File: config.mk
export PLATFORM = asap7
export DESIGN_NAME = clmul_seq_flat
export DESIGN_NICKNAME = d
export VERILOG_FILES = /design/src/rtl/clmul_seq_if.sv /design/src/rtl/clmul_seq.sv /design/src/flat_wrapper.sv
export SDC_FILE = /design/constraint.sdc
export NUM_CORES = 1
export LEC_CHECK = 0
export BUFFER_PORTS_ARGS = -buffer_cell BUFx4_ASAP7_75t_R
export CAP_MARGIN = 20
export CELL_PAD_IN_SITES_DETAIL_PLACEMENT = 0
export CELL_PAD_IN_SITES_GLOBAL_PLACEMENT = 2
export CORE_UTILIZATION = 42
export CORNER = BC
export DETAILED_ROUTE_END_ITERATION = 10
export PLACE_DENSITY = 0.91
export SLEW_MARGIN = 0
export SYNTH_ARGS = -nofsm -noshare
export SYNTH_HDL_FRONTEND = slang
export SYNTH_SLANG_ARGS = --single-unit
File: constraint.sdc
# times in ps, capacitances in fF
create_clock -name clk -period 420 [get_ports clk]
set_input_delay 21 -clock clk [delete_from_list [all_inputs] [get_ports clk]]
set_output_delay 21 -clock clk [all_outputs]
set_load 0.5 [all_outputs]
File: src/rtl/clmul_seq_if.sv
// clmul_seq_if: handshake bundle for the sequential carry-less multiplier.
//   W          operand width in bits
//   in_valid   producer -> block : operand pair a/b valid
//   in_ready   block -> producer : block accepts operands
//   a, b       producer -> block : multiplicand / multiplier (W bits)
//   out_valid  block -> consumer : product valid
//   out_ready  consumer -> block : consumer accepts product
//   product    block -> consumer : carry-less product (2W bits)
//   busy       block -> anyone   : operation in flight or result pending
// Modports: master = producer/consumer side, slave = multiplier side.
interface clmul_seq_if #(
    parameter int unsigned W = 4
);
    logic             in_valid;
    logic             in_ready;
    logic [W-1:0]     a;
    logic [W-1:0]     b;
    logic             out_valid;
    logic             out_ready;
    logic [2*W-1:0]   product;
    logic             busy;

    modport master (
        output in_valid, a, b, out_ready,
        input  in_ready, out_valid, product, busy
    );

    modport slave (
        input  in_valid, a, b, out_ready,
        output in_ready, out_valid, product, busy
    );
endinterface

File: src/rtl/clmul_seq.sv
// clmul_seq: iterative GF(2) (carry-less) multiplier, one multiplier bit per
// cycle, valid/ready handshakes on input and output.
// Ports:
//   clk  - clock, all state updates on the rising edge
//   rst  - synchronous active-high reset
//   bus  - clmul_seq_if.slave: in_valid/in_ready/a/b in, out_valid/out_ready/
//          product out, busy
// Parameters:
//   W    - operand width (>= 2); product is 2W bits, product[2W-1] always 0
// Optional feature macro:
//   CLMUL_SEQ_EARLY_EXIT_EN - end RUN as soon as the remaining multiplier
//   bits are all zero (latency max(1, msb(b)+1) instead of W).
module clmul_seq #(
    parameter int unsigned W = 4
) (
    input  logic        clk,
    input  logic        rst,
    clmul_seq_if.slave  bus
);
    localparam int unsigned CW = $clog2(W + 1);

    typedef enum logic [1:0] {
        S_IDLE = 2'd0,
        S_RUN  = 2'd1,
        S_DONE = 2'd2
    } state_t;

    state_t           r_state;
    state_t           w_state_nxt;
    logic [2*W-1:0]   r_mcand;
    logic [W-1:0]     r_mplr;
    logic [2*W-1:0]   r_acc;
    logic [CW-1:0]    r_cnt;
    logic [2*W-1:0]   r_product;

    logic [2*W-1:0]   w_acc_nxt;
    logic [W-1:0]     w_mplr_shr;
    logic             w_last;

    // This iteration's accumulator includes the partial product selected by
    // the current multiplier LSB; the final iteration stores it directly.
    assign w_acc_nxt  = r_acc ^ ({(2*W){r_mplr[0]}} & r_mcand);
    assign w_mplr_shr = r_mplr >> 1;

`ifdef CLMUL_SEQ_EARLY_EXIT_EN
    // Once no multiplier bits remain, further iterations XOR nothing.
    assign w_last = (r_cnt == CW'(W - 1)) || (w_mplr_shr == '0);
`else
    assign w_last = (r_cnt == CW'(W - 1));
`endif

    // State register
    always_ff @(posedge clk) begin
        if (rst) begin
            r_state <= S_IDLE;
        end else begin
            r_state <= w_state_nxt;
        end
    end

    // Next-state logic
    always_comb begin
        w_state_nxt = r_state;
        case (r_state)
            S_IDLE:  if (bus.in_valid) w_state_nxt = S_RUN;
            S_RUN:   if (w_last)       w_state_nxt = S_DONE;
            S_DONE:  if (bus.out_ready) w_state_nxt = S_IDLE;
            default: w_state_nxt = S_IDLE;
        endcase
    end

    // Datapath
    always_ff @(posedge clk) begin
        if (rst) begin
            r_mcand   <= '0;
            r_mplr    <= '0;
            r_acc     <= '0;
            r_cnt     <= '0;
            r_product <= '0;
        end else begin
            case (r_state)
                S_IDLE: begin
                    if (bus.in_valid) begin
                        r_mcand <= {{W{1'b0}}, bus.a};
                        r_mplr  <= bus.b;
                        r_acc   <= '0;
                        r_cnt   <= '0;
                    end
                end
                S_RUN: begin
                    r_acc   <= w_acc_nxt;
                    r_mcand <= r_mcand << 1;
                    r_mplr  <= w_mplr_shr;
                    r_cnt   <= r_cnt + CW'(1);
                    if (w_last) begin
                        r_product <= w_acc_nxt;
                    end
                end
                default: ;
            endcase
        end
    end

    // Status outputs depend on the state register only
    assign bus.in_ready  = (r_state == S_IDLE);
    assign bus.out_valid = (r_state == S_DONE);
    assign bus.busy      = (r_state == S_RUN) || (r_state == S_DONE);
    assign bus.product   = r_product;

endmodule

File: src/flat_wrapper.sv
// flat-port wrapper written by rule: the top's interface ports become plain ports
module clmul_seq_flat 
#(
    parameter int unsigned W = 4
)
  (clk, rst, bus_in_valid, bus_a, bus_b, bus_out_ready, bus_in_ready, bus_out_valid, bus_product, bus_busy);
  clmul_seq_if #(.W(W)) bus_i ();
  input  logic clk;
  input  logic rst;
  input wire logic [$bits(bus_i.in_valid)-1:0] bus_in_valid;
  input wire logic [$bits(bus_i.a)-1:0] bus_a;
  input wire logic [$bits(bus_i.b)-1:0] bus_b;
  input wire logic [$bits(bus_i.out_ready)-1:0] bus_out_ready;
  output wire logic [$bits(bus_i.in_ready)-1:0] bus_in_ready;
  output wire logic [$bits(bus_i.out_valid)-1:0] bus_out_valid;
  output wire logic [$bits(bus_i.product)-1:0] bus_product;
  output wire logic [$bits(bus_i.busy)-1:0] bus_busy;
  assign bus_i.in_valid = bus_in_valid;
  assign bus_i.a = bus_a;
  assign bus_i.b = bus_b;
  assign bus_i.out_ready = bus_out_ready;
  assign bus_in_ready = bus_i.in_ready;
  assign bus_out_valid = bus_i.out_valid;
  assign bus_product = bus_i.product;
  assign bus_busy = bus_i.busy;
  clmul_seq #(.W(W)) u_core (.clk(clk), .rst(rst), .bus(bus_i));
endmodule
Word-level counts from Yosys, hierarchy flattened
Index checks and enable logic that the tools add are counted.
- register bits: 33
- bits in latches: 0
- memory bits (writable): 0
- memory bits (read-only): 0
- bits of input ports: 12
- output and inout bits: 11
- logic and storage cells: 33
- memories kept: 0
- add/sub/neg operators: 1
- $mul: 0
- divide/modulo/power cells: 0
- order comparisons: 0
- equal/unequal tests: 6
- shifts and indexed selects: 0
- multiplexer cells: 12
- bitwise gates (word level): 2
- reduce and logical (&&, ||, !) cells: 6
- operator list (cell ; number):
    8-bit one-hot mux with 2 select lines ; 2
    8-bit 2-to-1 mux ; 2
    8-bit bitwise AND ; 1
    4-bit one-hot mux with 2 select lines ; 1
    8-bit XOR ; 1
    2-bit 2-to-1 mux ; 3
    2-bit one-hot mux with 3 select lines ; 1
    3-bit one-hot mux with 2 select lines ; 1
    4-bit 2-to-1 mux ; 1
    2-bit != test (second input constant) ; 2
    2-bit AND reduction ; 2
    3-bit by 1-bit adder with 3-bit output (second input constant) ; 1
    3-bit by 2-bit == test with 1-bit output (second input constant) ; 1
    3-bit 2-to-1 mux ; 1
    3-bit AND reduction ; 1
    2-bit by 1-bit == test with 1-bit output (second input constant) ; 1
    2-bit == test (second input constant) ; 1
    2-bit zero test ; 1
    2-bit by 1-bit != test with 1-bit output (second input constant) ; 1
    2-bit nonzero test ; 1
    1-bit logical OR ; 1

Logic depth before layout (Yosys ltp)
Gate-level depths: netlist (run 1).
- depth after elaboration: 3
- mapped depth: 6
- depth with buffers taken out: 4

Worst setup path after synthesis (run 1)
Ideal clock, no wire load.
- kind: register to register
- start point: reg u_core.r_state[1]
- end point: reg u_core.r_cnt[1]
- setup time: 15.2 ps
- data arrival time: 138.5 ps
- required time: 404.8 ps
- path slack: 266.2 ps
- stages on the path, launching flop included: 6
- buffers on the path: 1
- period minus slack after synthesis: 153.8 ps
- cells stage by stage: DFFHQNx1 -> BUFx6f -> INVx1 -> OR4x1 -> OA211x2 -> NOR2x2
- longest elaborated chain between the ends: 3
- elaborated cells between the ends (all ways): 6
- classes of those cells: 2 x eq/ne; 1 x mux; 3 x reduce/logical
- ends and longest elaborated chain (item ; RTL line ; source):
    from (decl) ; clmul_seq.sv:28 ; state_t r_state;
    from (signal assigned) ; clmul_seq.sv:57 ; r_state <= w_state_nxt;
    2-bit by 1-bit == test with 1-bit output / 2-bit zero test (equally long branches) ; clmul_seq.sv:81 ; case (r_state)
    2-bit nonzero test (no line) / 2-bit != test (equally long branches) ; n/a ;
    2-bit AND reduction (no line) ; n/a ;
    to (signal assigned) ; clmul_seq.sv:94 ; r_cnt <= r_cnt + CW'(1);
    to (decl) ; clmul_seq.sv:33 ; logic [CW-1:0] r_cnt;
Several ways; a longest one is shown, not always the timed one.
A chain may end at the register's enable or synchronous reset.

Final worst setup path (run 1)
- start point: reg u_core.r_state[1]
- end point: out bus_out_valid
- longest elaborated chain between the ends: 1
- ends and longest elaborated chain (item ; RTL line ; source):
    2-bit == test ; clmul_seq.sv:106 ; assign bus.out_valid = (r_state == S_DONE);
    to (decl) ; flat_wrapper.sv:15 ; output wire logic [$bits(bus_i.out_valid)-1:0] bus_out_valid;
Every way passes these cells.

==> flow_metrics.py, run 1 <==
metrics = {
    "run_status": {
        "status": "completed",
    },
    "power": {
        "p_int_w": 0.0001615,
        "combinationalPowerShare": 0.125,
        "peakVddDrop_v": 0.001647,
        "finalPower_w": 0.0002218,
        "seqPwrFrac": 0.573,
        "switching_power_w": 0.00006022,
        "p_per_area_nw_per_um2": 8285,
        "switching_share": 0.2715,
        "clkPwrFrac": 0.301,
        "p_leak_nw": 16.10,
    },
    "floorplanning": {
        "core_area_um2": 54.33,
        "dieHeight_um": 9.478,
        "num_io_pins": 23,
        "rows": 27,
        "dieWidth_um": 9.478,
        "die_area_um2": 89.83,
        "start_util": 0.4324,
    },
    "clock_network": {
        "h-tree-depth": 2,
        "cts.sinks": 33,
        "cts_root_buf": "BUFx2",
        "clkTransAtPathRegs_ps": 23,
        "postCtsSetupBuffers": 0,
        "cts-resized-gates": 0,
        "cts_buffer_depth": 2,
        "numCtsBuffers": 5,
        "clock_latency_ps": 37,
        "cts_tree": "done",
        "cts_hold_buffers": 0,
    },
    "sta": {
        "setup_viol": 0,
        "relSlewSlack": 0.7077,
        "rsz0062_at_grt": "false",
        "timing.hold.ws_ps": 2.851,
        "maxSlewViolCount": 0,
        "period_share": 0.4810,
        "fin_ws_ps": 218.0,
        "period_needed_ps": 202.0,
        "max_freq_mhz": 4950,
        "setup_tns_ps": 0,
        "hold_violations": 0,
        "worst_slew_pin_slew_ps": 93.54,
        "skew_ps": 2.959,
    },
    "grt": {
        "grt_pass1_vias": 1413,
        "grt_first_pass_wirelength_um": 638,
        "gr-total-overflow": 0,
        "grt_usage": 0.05633,
        "grt_max_degree": 27,
    },
    "logic_synthesis": {
        "synth.avg_cell_area_um2": 0.1424,
        "syn_area_um2": 23.49,
        "synth.most_common_cell": "DFFHQNx1",
        "ys_ff_latch": 33,
        "yosys-top-cells-area": "DFFHQNx1 (41%), OA211x2 (5.5%), AOI221x1 (5.2%)",
        "synth_top_flop_cell": "DFFHQNx1",
        "synth_fp_nets": 177,
        "synth.distinct_cells": 27,
        "synth_common_cells": "DFFHQNx1 (33), INVx1 (18), NOR2x1 (14), OA211x2 (11), OA21x2 (11)",
        "synthCells": 165,
        "ys_warn_count": 1,
        "synth_top_cell_area_share": 0.4097,
        "synth-seq-area-share": 0.4097,
        "synth-async-reset-ratio": 0,
        "yosys.area.top_type": "DFFHQNx1",
    },
    "worst_setup_path": {
        "crit_type": "flop to primary output",
        "startpoint_type": "flop",
        "required_ps": 399,
        "worst_setup_path_end_kind": "primary output",
        "path_cells": "INVx1, AND2x2, BUFx4",
        "cpPeakStageDelay_ps": 77,
        "critPathTopFamily": "flip-flops",
        "path_buf_inv": 2,
        "critical-path-slowest-cell": "DFFHQNx1",
        "worstPathArrival_ps": 181,
        "crit_fanout": 13,
    },
    "detailed_routing": {
        "drt_iter0_markers": 81,
        "drcViolationCount": 0,
        "ant_nets": 0,
        "routed_via_density": 6.310,
        "wl_per_cell_um": 1.590,
        "drt-total-wl_um": 380,
        "num_vias": 1508,
        "dr.pass1.iters": 2,
    },
    "place": {
        "gp_congestion": 0.5090,
        "pre_cts_slack_ps": 226.5,
        "dp_hpwl_um": 270.5,
        "numPortBuffers": 22,
        "dp.cells": 231,
    },
    "run": {
        "cap_violations": 0,
    },
    "cells_and_area": {
        "regArea_um2": 9.623,
        "diodes": 0,
        "multi_input_area_um2": 11.68,
        "fin_cells": 239,
        "fillCellCount": 272,
        "nets": 196,
        "syn2layout_area_growth_pct": 13.97,
        "drive_above_1_share": 0.4054,
    },
    "min_path": {
        "hold_path.class": "primary input to flop",
    },
}
-- logic make-up (layout without fill, tap and decap cells) --
logic type | count (synthesis) | in the layout | synth area share
AO/OA/AOI/OAI | 53 | 53 | 0.2713
XOR/XNOR | 9 | 9 | 0.06145
buffers and inverters | 30 | 50 | 0.09311
flip-flops | 33 | 33 | 0.4097
AND/OR/NAND/NOR | 40 | 40 | 0.1645
-- path summary, 6_finish.rpt --
check                          from                     to  slack (ps)  depth (start not counted)
setup / recovery  u_core.r_state[1]          bus_out_valid         218                          3
hold / removal                  rst        u_core.r_cnt[1]           3                          2
setup reg to reg  u_core.r_state[1]  u_core.bus.product[6]         225                          3
hold reg to reg    u_core.r_mplr[1]       u_core.r_mplr[1]          44                          1
-- sequential cells by signal, indices dropped and copies added (netlist names) --
signal / flops
u_core.bus.product: 8
u_core.r_acc: 8
u_core.r_mcand: 8
u_core.r_mplr: 4
u_core.r_cnt: 3
u_core.r_state: 2
-- layer usage --
metal,vias to the layer above,GRT usage,wire [um]
M6,0,0,0
M2,810,0.1180,148
M4,17,0.02775,34
M3,73,0.1084,185
M7,-,0,0
M1,608,-,-
M5,0,0.02127,12
-- power groups by stage --
stage          registers (W)  logic (W)  clock network (W)
6_report            0.000127  0.0000278          0.0000668
4_1_cts             0.000127  0.0000278          0.0000677
3_5_place_dp        0.000132  0.0000277                  0
3_3_place_gp        0.000132  0.0000274                  0
2_1_floorplan       0.000129  0.0000265                  0
5_1_grt             0.000128  0.0000289          0.0000705
-- cell usage in the layout, fill, tap and decap left out, drive strengths merged --
master  instances
XOR2            2
AND3            6
OR4             1
NOR2           15
OAI22           4
XNOR2           7
INV            21
OA211          11
DFFHQN         33
OA21           11
BUF            29
OR2             2
OR3             2
AO21           10
OAI21           3
NAND2           8
AO32            8
AOI221          6
AND2            6
-- metrics by stage --
step	instance area, um^2	util
4_1_cts	26.77	0.4928
2_1_floorplan	23.49	-
3_3_place_gp	26.14	0.4812
6_report	26.77	0.4928
3_5_place_dp	26.14	0.4812
5_1_grt	26.77	0.4928
-- area by class of cell --
type | instances | area share
multi-input cells | 102 | 0.4363
clock buffers | 7 | 0.02070
clock inverters | 1 | 0.002723
repair buffers | 22 | 0.08388
flip-flops and latches | 33 | 0.3595
well taps | 54 | 0.05882
inverters | 20 | 0.03813
Power figures use the tool's default switching activity.
==> inputs of run 2 (changes only) <==
Settings changed: ABC_AREA from default to 1, CORE_UTILIZATION 42 to 38, PLACE_DENSITY 0.91 to 0.86.
Clock period 420 ps to 200 ps, I/O delays scaled along.
==> flow_metrics.py, run 2 <==
metrics = {
    "floorplanning": {
        "start_util": 0.3961,
        "rows": 30,
        "dieWidth_um": 10.38,
        "die_area_um2": 107.7,
        "core_area_um2": 67.36,
        "dieHeight_um": 10.38,
        "num_io_pins": 23,
    },
    "worst_setup_path": {
        "critical-path-slowest-cell": "DFFHQNx1",
        "path_cells": "INVx5, NOR2x2, OR2x2, BUFx4",
        "worst_setup_path_end_kind": "primary output",
        "rr_startpoint": "u_core.r_state[0]",
        "worstPathArrival_ps": 184,
        "cpPeakStageDelay_ps": 61,
        "crit_fanout": 8,
        "crit_type": "flop to primary output",
        "required_ps": 190,
        "path_buf_inv": 2,
        "reg2reg_depth": 5,
        "critPathTopFamily": "flip-flops",
        "startpoint_type": "flop",
        "reg2reg_to": "u_core.r_cnt[2]",
        "worst-r2r-setup-slack_ps": 29,
    },
    "logic_synthesis": {
        "ys_warn_count": 1,
        "synth.most_common_cell": "NOR2x1",
        "synth_top_flop_cell": "DFFHQNx1",
        "synth.avg_cell_area_um2": 0.1235,
        "synth_adder_area_share": 0,
        "synth_comb_area_leader": "simple AND/OR/NAND/NOR gates",
        "synth-async-reset-ratio": 0,
        "ys_ff_latch": 33,
        "synth.distinct_cells": 23,
        "synth_fp_nets": 228,
        "synth_common_cells": "NOR2x1 (42), DFFHQNx1 (33), NAND2x1 (31), INVx1 (26), AOI21x1 (19)",
        "synthSimpleGateAreaFrac": 0.2940,
        "synthXorXnorAreaFrac": 0.04809,
        "synth-compound-area-share": 0.1995,
        "yosys-top-cells-area": "DFFHQNx1 (36%), NOR2x1 (14%), NAND2x1 (10%)",
        "synth_top_cell_area_share": 0.3607,
        "syn_area_um2": 26.68,
        "synthCells": 216,
        "yosys.area.top_type": "DFFHQNx1",
        "synth-seq-area-share": 0.3607,
    },
    "cells_and_area": {
        "postLayoutCoreUtil": 0.4738,
        "most-common-layout-cells": "NOR2x1 (42), DFFHQNx1 (33), NAND2x1 (31), INVx1 (26), BUFx4 (22)",
        "syn2layout_area_growth_pct": 19.62,
        "final_area_um2": 31.92,
        "fillCellCount": 354,
        "nets": 263,
        "diodes": 0,
        "final_common_cell": "NOR2x1",
        "drive_above_1_share": 0.3135,
    },
    "place": {
        "numPortBuffers": 22,
        "gp_congestion": 0.5205,
        "place_area_um2": 30.27,
        "pre_cts_slack_ps": 30.91,
        "dp_hpwl_um": 310,
    },
    "clock_network": {
        "cts-resized-gates": 0,
        "h-tree-depth": 2,
        "cts_root_buf": "BUFx2",
        "numCtsBuffers": 5,
        "clock_latency_ps": 39,
        "cts.sinks": 33,
        "cts_buffer_depth": 2,
        "postCtsSetupBuffers": 0,
        "cts_hold_buffers": 9,
        "clkTransAtPathRegs_ps": 26,
        "cts_tree": "done",
    },
    "detailed_routing": {
        "num_vias": 1644,
        "drt_iter0_markers": 8,
        "dr.pass1.iters": 2,
        "drcViolationCount": 0,
        "drt-total-wl_um": 421,
        "ant_nets": 0,
        "wl_m3_um": 197,
        "route.m4.wl_um": 20,
        "wl_m2_um": 194,
        "wl_per_cell_um": 1.349,
        "routed_via_density": 5.269,
    },
    "min_path": {
        "hold-path-cell-count": 4,
        "hold_path_startpoint": "bus_a[0]",
        "hold_path.class": "primary input to flop",
        "hold_end": "u_core.r_mcand[0]",
    },
    "grt": {
        "grt_max_degree": 20,
        "grt_usage": 0.05107,
        "grt_pass1_vias": 1616,
        "gr-total-overflow": 0,
        "grt_first_pass_wirelength_um": 716,
    },
    "power": {
        "p_leak_nw": 19.38,
        "p_per_area_nw_per_um2": 17550,
        "peakVddDrop_v": 0.004621,
    },
    "sta": {
        "hold_violations": 0,
        "period_share": 0.9700,
        "maxSlewViolCount": 0,
        "timing.hold.ws_ps": 1.284,
        "worst_slew_pin_slew_ps": 77.73,
        "fin_ws_ps": 6.009,
        "period_needed_ps": 194.0,
        "rsz0062_at_grt": "false",
        "max_freq_mhz": 5155,
        "setup_viol": 0,
        "setup_tns_ps": 0,
        "skew_ps": 3.346,
        "relSlewSlack": 0.7571,
    },
    "run_status": {
        "status": "completed",
    },
    "run": {
        "cap_violations": 0,
    },
}
==> run 2: changes by cell type in the layout (fill, tap and decap cells not counted), sizes merged, moves of 8 or more <==
cell | before | now
AO32 | 8 | 0
NAND2 | 8 | 32
INV | 21 | 31
AOI21 | 0 | 19
OA211 | 11 | 0
BUF | 29 | 45
NOR2 | 15 | 43
==> run 2: cell type report <==
type / instances / area, um^2 / share of cell area
sequential: 33 / 9.623 / 0.3015
multi-input combinational: 143 / 14.45 / 0.4527
tap: 60 / 1.750 / 0.05482
clock inverter: 1 / 0.07290 / 0.002284
inverter: 30 / 1.473 / 0.04614
clock buffer: 7 / 0.9185 / 0.02878
timing repair buffer: 38 / 3.630 / 0.1138
==> run 2: through the flow <==
stage / instances / power (W)
final: 312 / 0.0005602
after global routing: 312 / 0.0005743
after CTS: 312 / 0.0005637
after detailed placement: 295 / 0.0003581
after global placement: 295 / 0.0003580
after floorplan: 216 / 0.0003438
==> run 2: metal layers <==
| layer | vias up | GRT usage | share of wire |
|---|---|---|---|
| M4 | 10 | 0.02083 | 0.048 |
| M1 | 731 | - | - |
| M7 | - | 0 | 0 |
| M6 | 0 | 0 | 0 |
| M3 | 42 | 0.09735 | 0.47 |
| M2 | 861 | 0.1162 | 0.46 |
| M5 | 0 | 0.01470 | 0.021 |
==> run 2: cells by family after synthesis <==
group / count (synthesis)
compound gates: 49
xor+xnor: 8
buf+inv: 40
flops: 33
simple gates: 86
==> run 2: worst max-delay path by stage <==
stage	startpoint	endpoint	depth (start not counted)
floorplan	u_core.r_state[0]	u_core.r_cnt[0]	6
global placement	u_core.r_state[1]	u_core.r_cnt[2]	4
detailed placement	u_core.r_state[1]	u_core.r_cnt[2]	4
CTS	u_core.r_state[1]	bus_busy	4
global route	u_core.r_state[1]	bus_busy	4
finish	u_core.r_state[1]	bus_busy	4
==> run 2: worst register-to-register path: stages, from the launching register on <==
cell and delay [ps]:
DFFHQNx1 52, INVx3 14, OAI21x1 30, INVx2 32, OR2x2 26, AOI21x1 8
==> run 2: power breakdown <==
group | switching [W] | total [W] | internal [W]
clock | 0.0000942 | 0.000209 | 0.000115
sequential | 0.00000916 | 0.000266 | 0.000257
combinational | 0.0000464 | 0.0000854 | 0.0000389
==> inputs of run 3 (changes only) <==
==> constraint.sdc (replaced) <==
# times in ps, capacitances in fF
create_clock -name clk -period 200 [get_ports clk]
set_input_delay 50 -clock clk [delete_from_list [all_inputs] [get_ports clk]]
set_output_delay 50 -clock clk [all_outputs]
set_load 0.5 [all_outputs]
==> flow_metrics.py, run 3 (same netlist as run 2, synthesis figures left out) <==
metrics = {
    "cells_and_area": {
        "final_common_cell": "NOR2x1",
        "drive_above_1_share": 0.3227,
        "nets": 263,
        "diodes": 0,
        "syn2layout_area_growth_pct": 19.02,
        "multi_input_area_um2": 14.51,
        "fillCellCount": 365,
        "postLayoutCoreUtil": 0.4714,
        "most-common-layout-cells": "NOR2x1 (41), NAND2x1 (31), DFFHQNx1 (31), INVx1 (26), BUFx4 (22)",
        "regArea_um2": 9.652,
    },
    "grt": {
        "gr-total-overflow": 0,
        "grt.busiest_layer": "M2",
        "use_m3": 0.09877,
        "grt_max_degree": 20,
        "grt_first_pass_wirelength_um": 715,
        "gr-usage-m2": 0.1141,
        "grt_usage": 0.05136,
        "grt_pass1_vias": 1603,
        "m4_usage": 0.02157,
    },
    "clock_network": {
        "cts_hold_buffers": 0,
        "h-tree-depth": 2,
        "cts_buffer_depth": 2,
        "clkTransAtPathRegs_ps": 22,
        "cts_tree": "done",
        "numCtsBuffers": 5,
        "cts.sinks": 33,
        "cts_root_buf": "BUFx2",
        "clock_latency_ps": 37,
    },
    "detailed_routing": {
        "drcViolationCount": 0,
        "wl_m2_um": 189,
        "drt_iter0_markers": 24,
        "routed_via_density": 5.312,
        "num_vias": 1652,
        "route.m4.wl_um": 23,
        "ant_nets": 0,
        "dr.pass1.iters": 2,
        "wl_per_cell_um": 1.357,
        "wl_m3_um": 199,
        "drt-total-wl_um": 422,
    },
    "worst_setup_path": {
        "path_cells": "BUFx6f, NOR2x2, OR2x2, BUFx4",
        "reg2reg_to": "u_core.r_mplr[0]",
        "cp-endpoint": "bus_busy",
        "critical_path_depth": 4,
        "rr_startpoint": "u_core.r_state[0]",
        "path_buf_inv": 2,
        "required_ps": 150,
        "startpoint_type": "flop",
        "worst_setup_path_end_kind": "primary output",
        "reg2reg_depth": 8,
        "critical-path-slowest-cell": "DFFHQNx2",
        "crit_fanout": 4,
        "crit_type": "flop to primary output",
        "worst-r2r-setup-slack_ps": 22,
        "crit_path_start": "u_core.r_state[0]",
        "worstPathArrival_ps": 147,
        "cpPeakStageDelay_ps": 52,
        "critPathTopFamily": "flip-flops",
    },
    "floorplanning": {
        "die_area_um2": 107.7,
        "rows": 30,
        "num_io_pins": 23,
        "core_area_um2": 67.36,
        "dieWidth_um": 10.38,
        "start_util": 0.3961,
        "dieHeight_um": 10.38,
    },
    "power": {
        "peakVddDrop_v": 0.003804,
        "p_leak_nw": 19.71,
        "p_per_area_nw_per_um2": 15240,
    },
    "place": {
        "dp_hpwl_um": 302.8,
        "gp_congestion": 0.5209,
        "numPortBuffers": 22,
    },
    "sta": {
        "max_freq_mhz": 5068,
        "maxSlewViolCount": 0,
        "relSlewSlack": 0.7608,
        "period_needed_ps": 197.3,
        "worst_slew_pin_slew_ps": 76.54,
        "skew_ps": 2.474,
        "rsz0062_at_grt": "true",
        "hold_violations": 0,
        "timing.hold.ws_ps": 31.78,
        "period_share": 0.9866,
        "setup_viol": 0,
    },
    "min_path": {
        "hold_path.class": "primary input to flop",
    },
    "run": {
        "cap_violations": 0,
    },
    "run_status": {
        "status": "completed",
    },
}
==> run 3: cell types whose count changed in the layout (fill, tap and decap cells not counted) <==
| cell | change |
|---|---|
| BUFx2 | -8 |
| NOR2x1 | -1 |
| DFFHQNx2 | +2 |
| BUFx24 | -1 |
| BUFx6f | +1 |
| INVx3 | -1 |
| NOR2x2 | +1 |
| DFFHQNx1 | -2 |
| BUFx3 | +8 |
==> run 3: how the worst min path moves through the flow <==
stage | startpoint | to | slack (ps) | depth (start not counted)
after global placement | u_core.bus.product[7] | u_core.bus.product[7] | 46 | 3
after global routing | bus_b[3] | u_core.r_mplr[3] | 30 | 3
final | bus_b[3] | u_core.r_mplr[3] | 32 | 3
after detailed placement | u_core.bus.product[0] | u_core.bus.product[0] | 47 | 3
after floorplan | u_core.bus.product[0] | u_core.bus.product[0] | 45 | 3
after CTS | bus_b[3] | u_core.r_mplr[3] | 31 | 3
==> run 3: worst register-to-register path: stages (launching register included) <==
cell,delay (ps)
DFFHQNx2,53
BUFx6f,18
NOR2x2,8
BUFx3,18
BUFx6f,22
INVx5,17
NOR2x1,15
NOR2x1,9
AOI21x1,9
==> run 3: what timing repair did <==
item | in CTS | in global routing
setup endpoints to repair | 3 | 2
resized for setup | 2 | 3
setup buffers | 5 | 5
==> run 3: final cells by class <==
| type | count | area share |
|---|---|---|
| Sequential cell | 33 | 0.3039 |
| Multi-Input combinational cell | 143 | 0.4568 |
| Clock buffer | 7 | 0.01745 |
| Inverter | 30 | 0.04637 |
| Timing Repair Buffer | 38 | 0.1203 |
| Tap cell | 60 | 0.05510 |
==> run 3: per-layer routing <==
layer,part of all wire,up-vias
M7,0,-
M6,0,0
M5,0.024,0
M4,0.055,11
M3,0.47,41
M2,0.45,869
M1,-,731
==> run 3: stage by stage <==
stage / std cells / TNS, ps / setup slack (ps) / cell area [um^2] / power [W]
floorplan: 216 / 0 / 26.29 / 26.68 / 0.0003438
global placement: 295 / 0 / 26.86 / 30.21 / 0.0003575
detailed placement: 295 / 0 / 28.50 / 30.21 / 0.0003572
CTS: 306 / -0.03675 / -0.03675 / 31.20 / 0.0004885
global route: 311 / -1.789 / -1.789 / 31.76 / 0.0004999
finish: 311 / 0 / 2.671 / 31.76 / 0.0004841
==> run 3: power by group <==
group          switching [W]  internal [W]
sequential        0.00000915      0.000257
combinational      0.0000464     0.0000391
clock              0.0000803     0.0000521
total               0.000136      0.000348
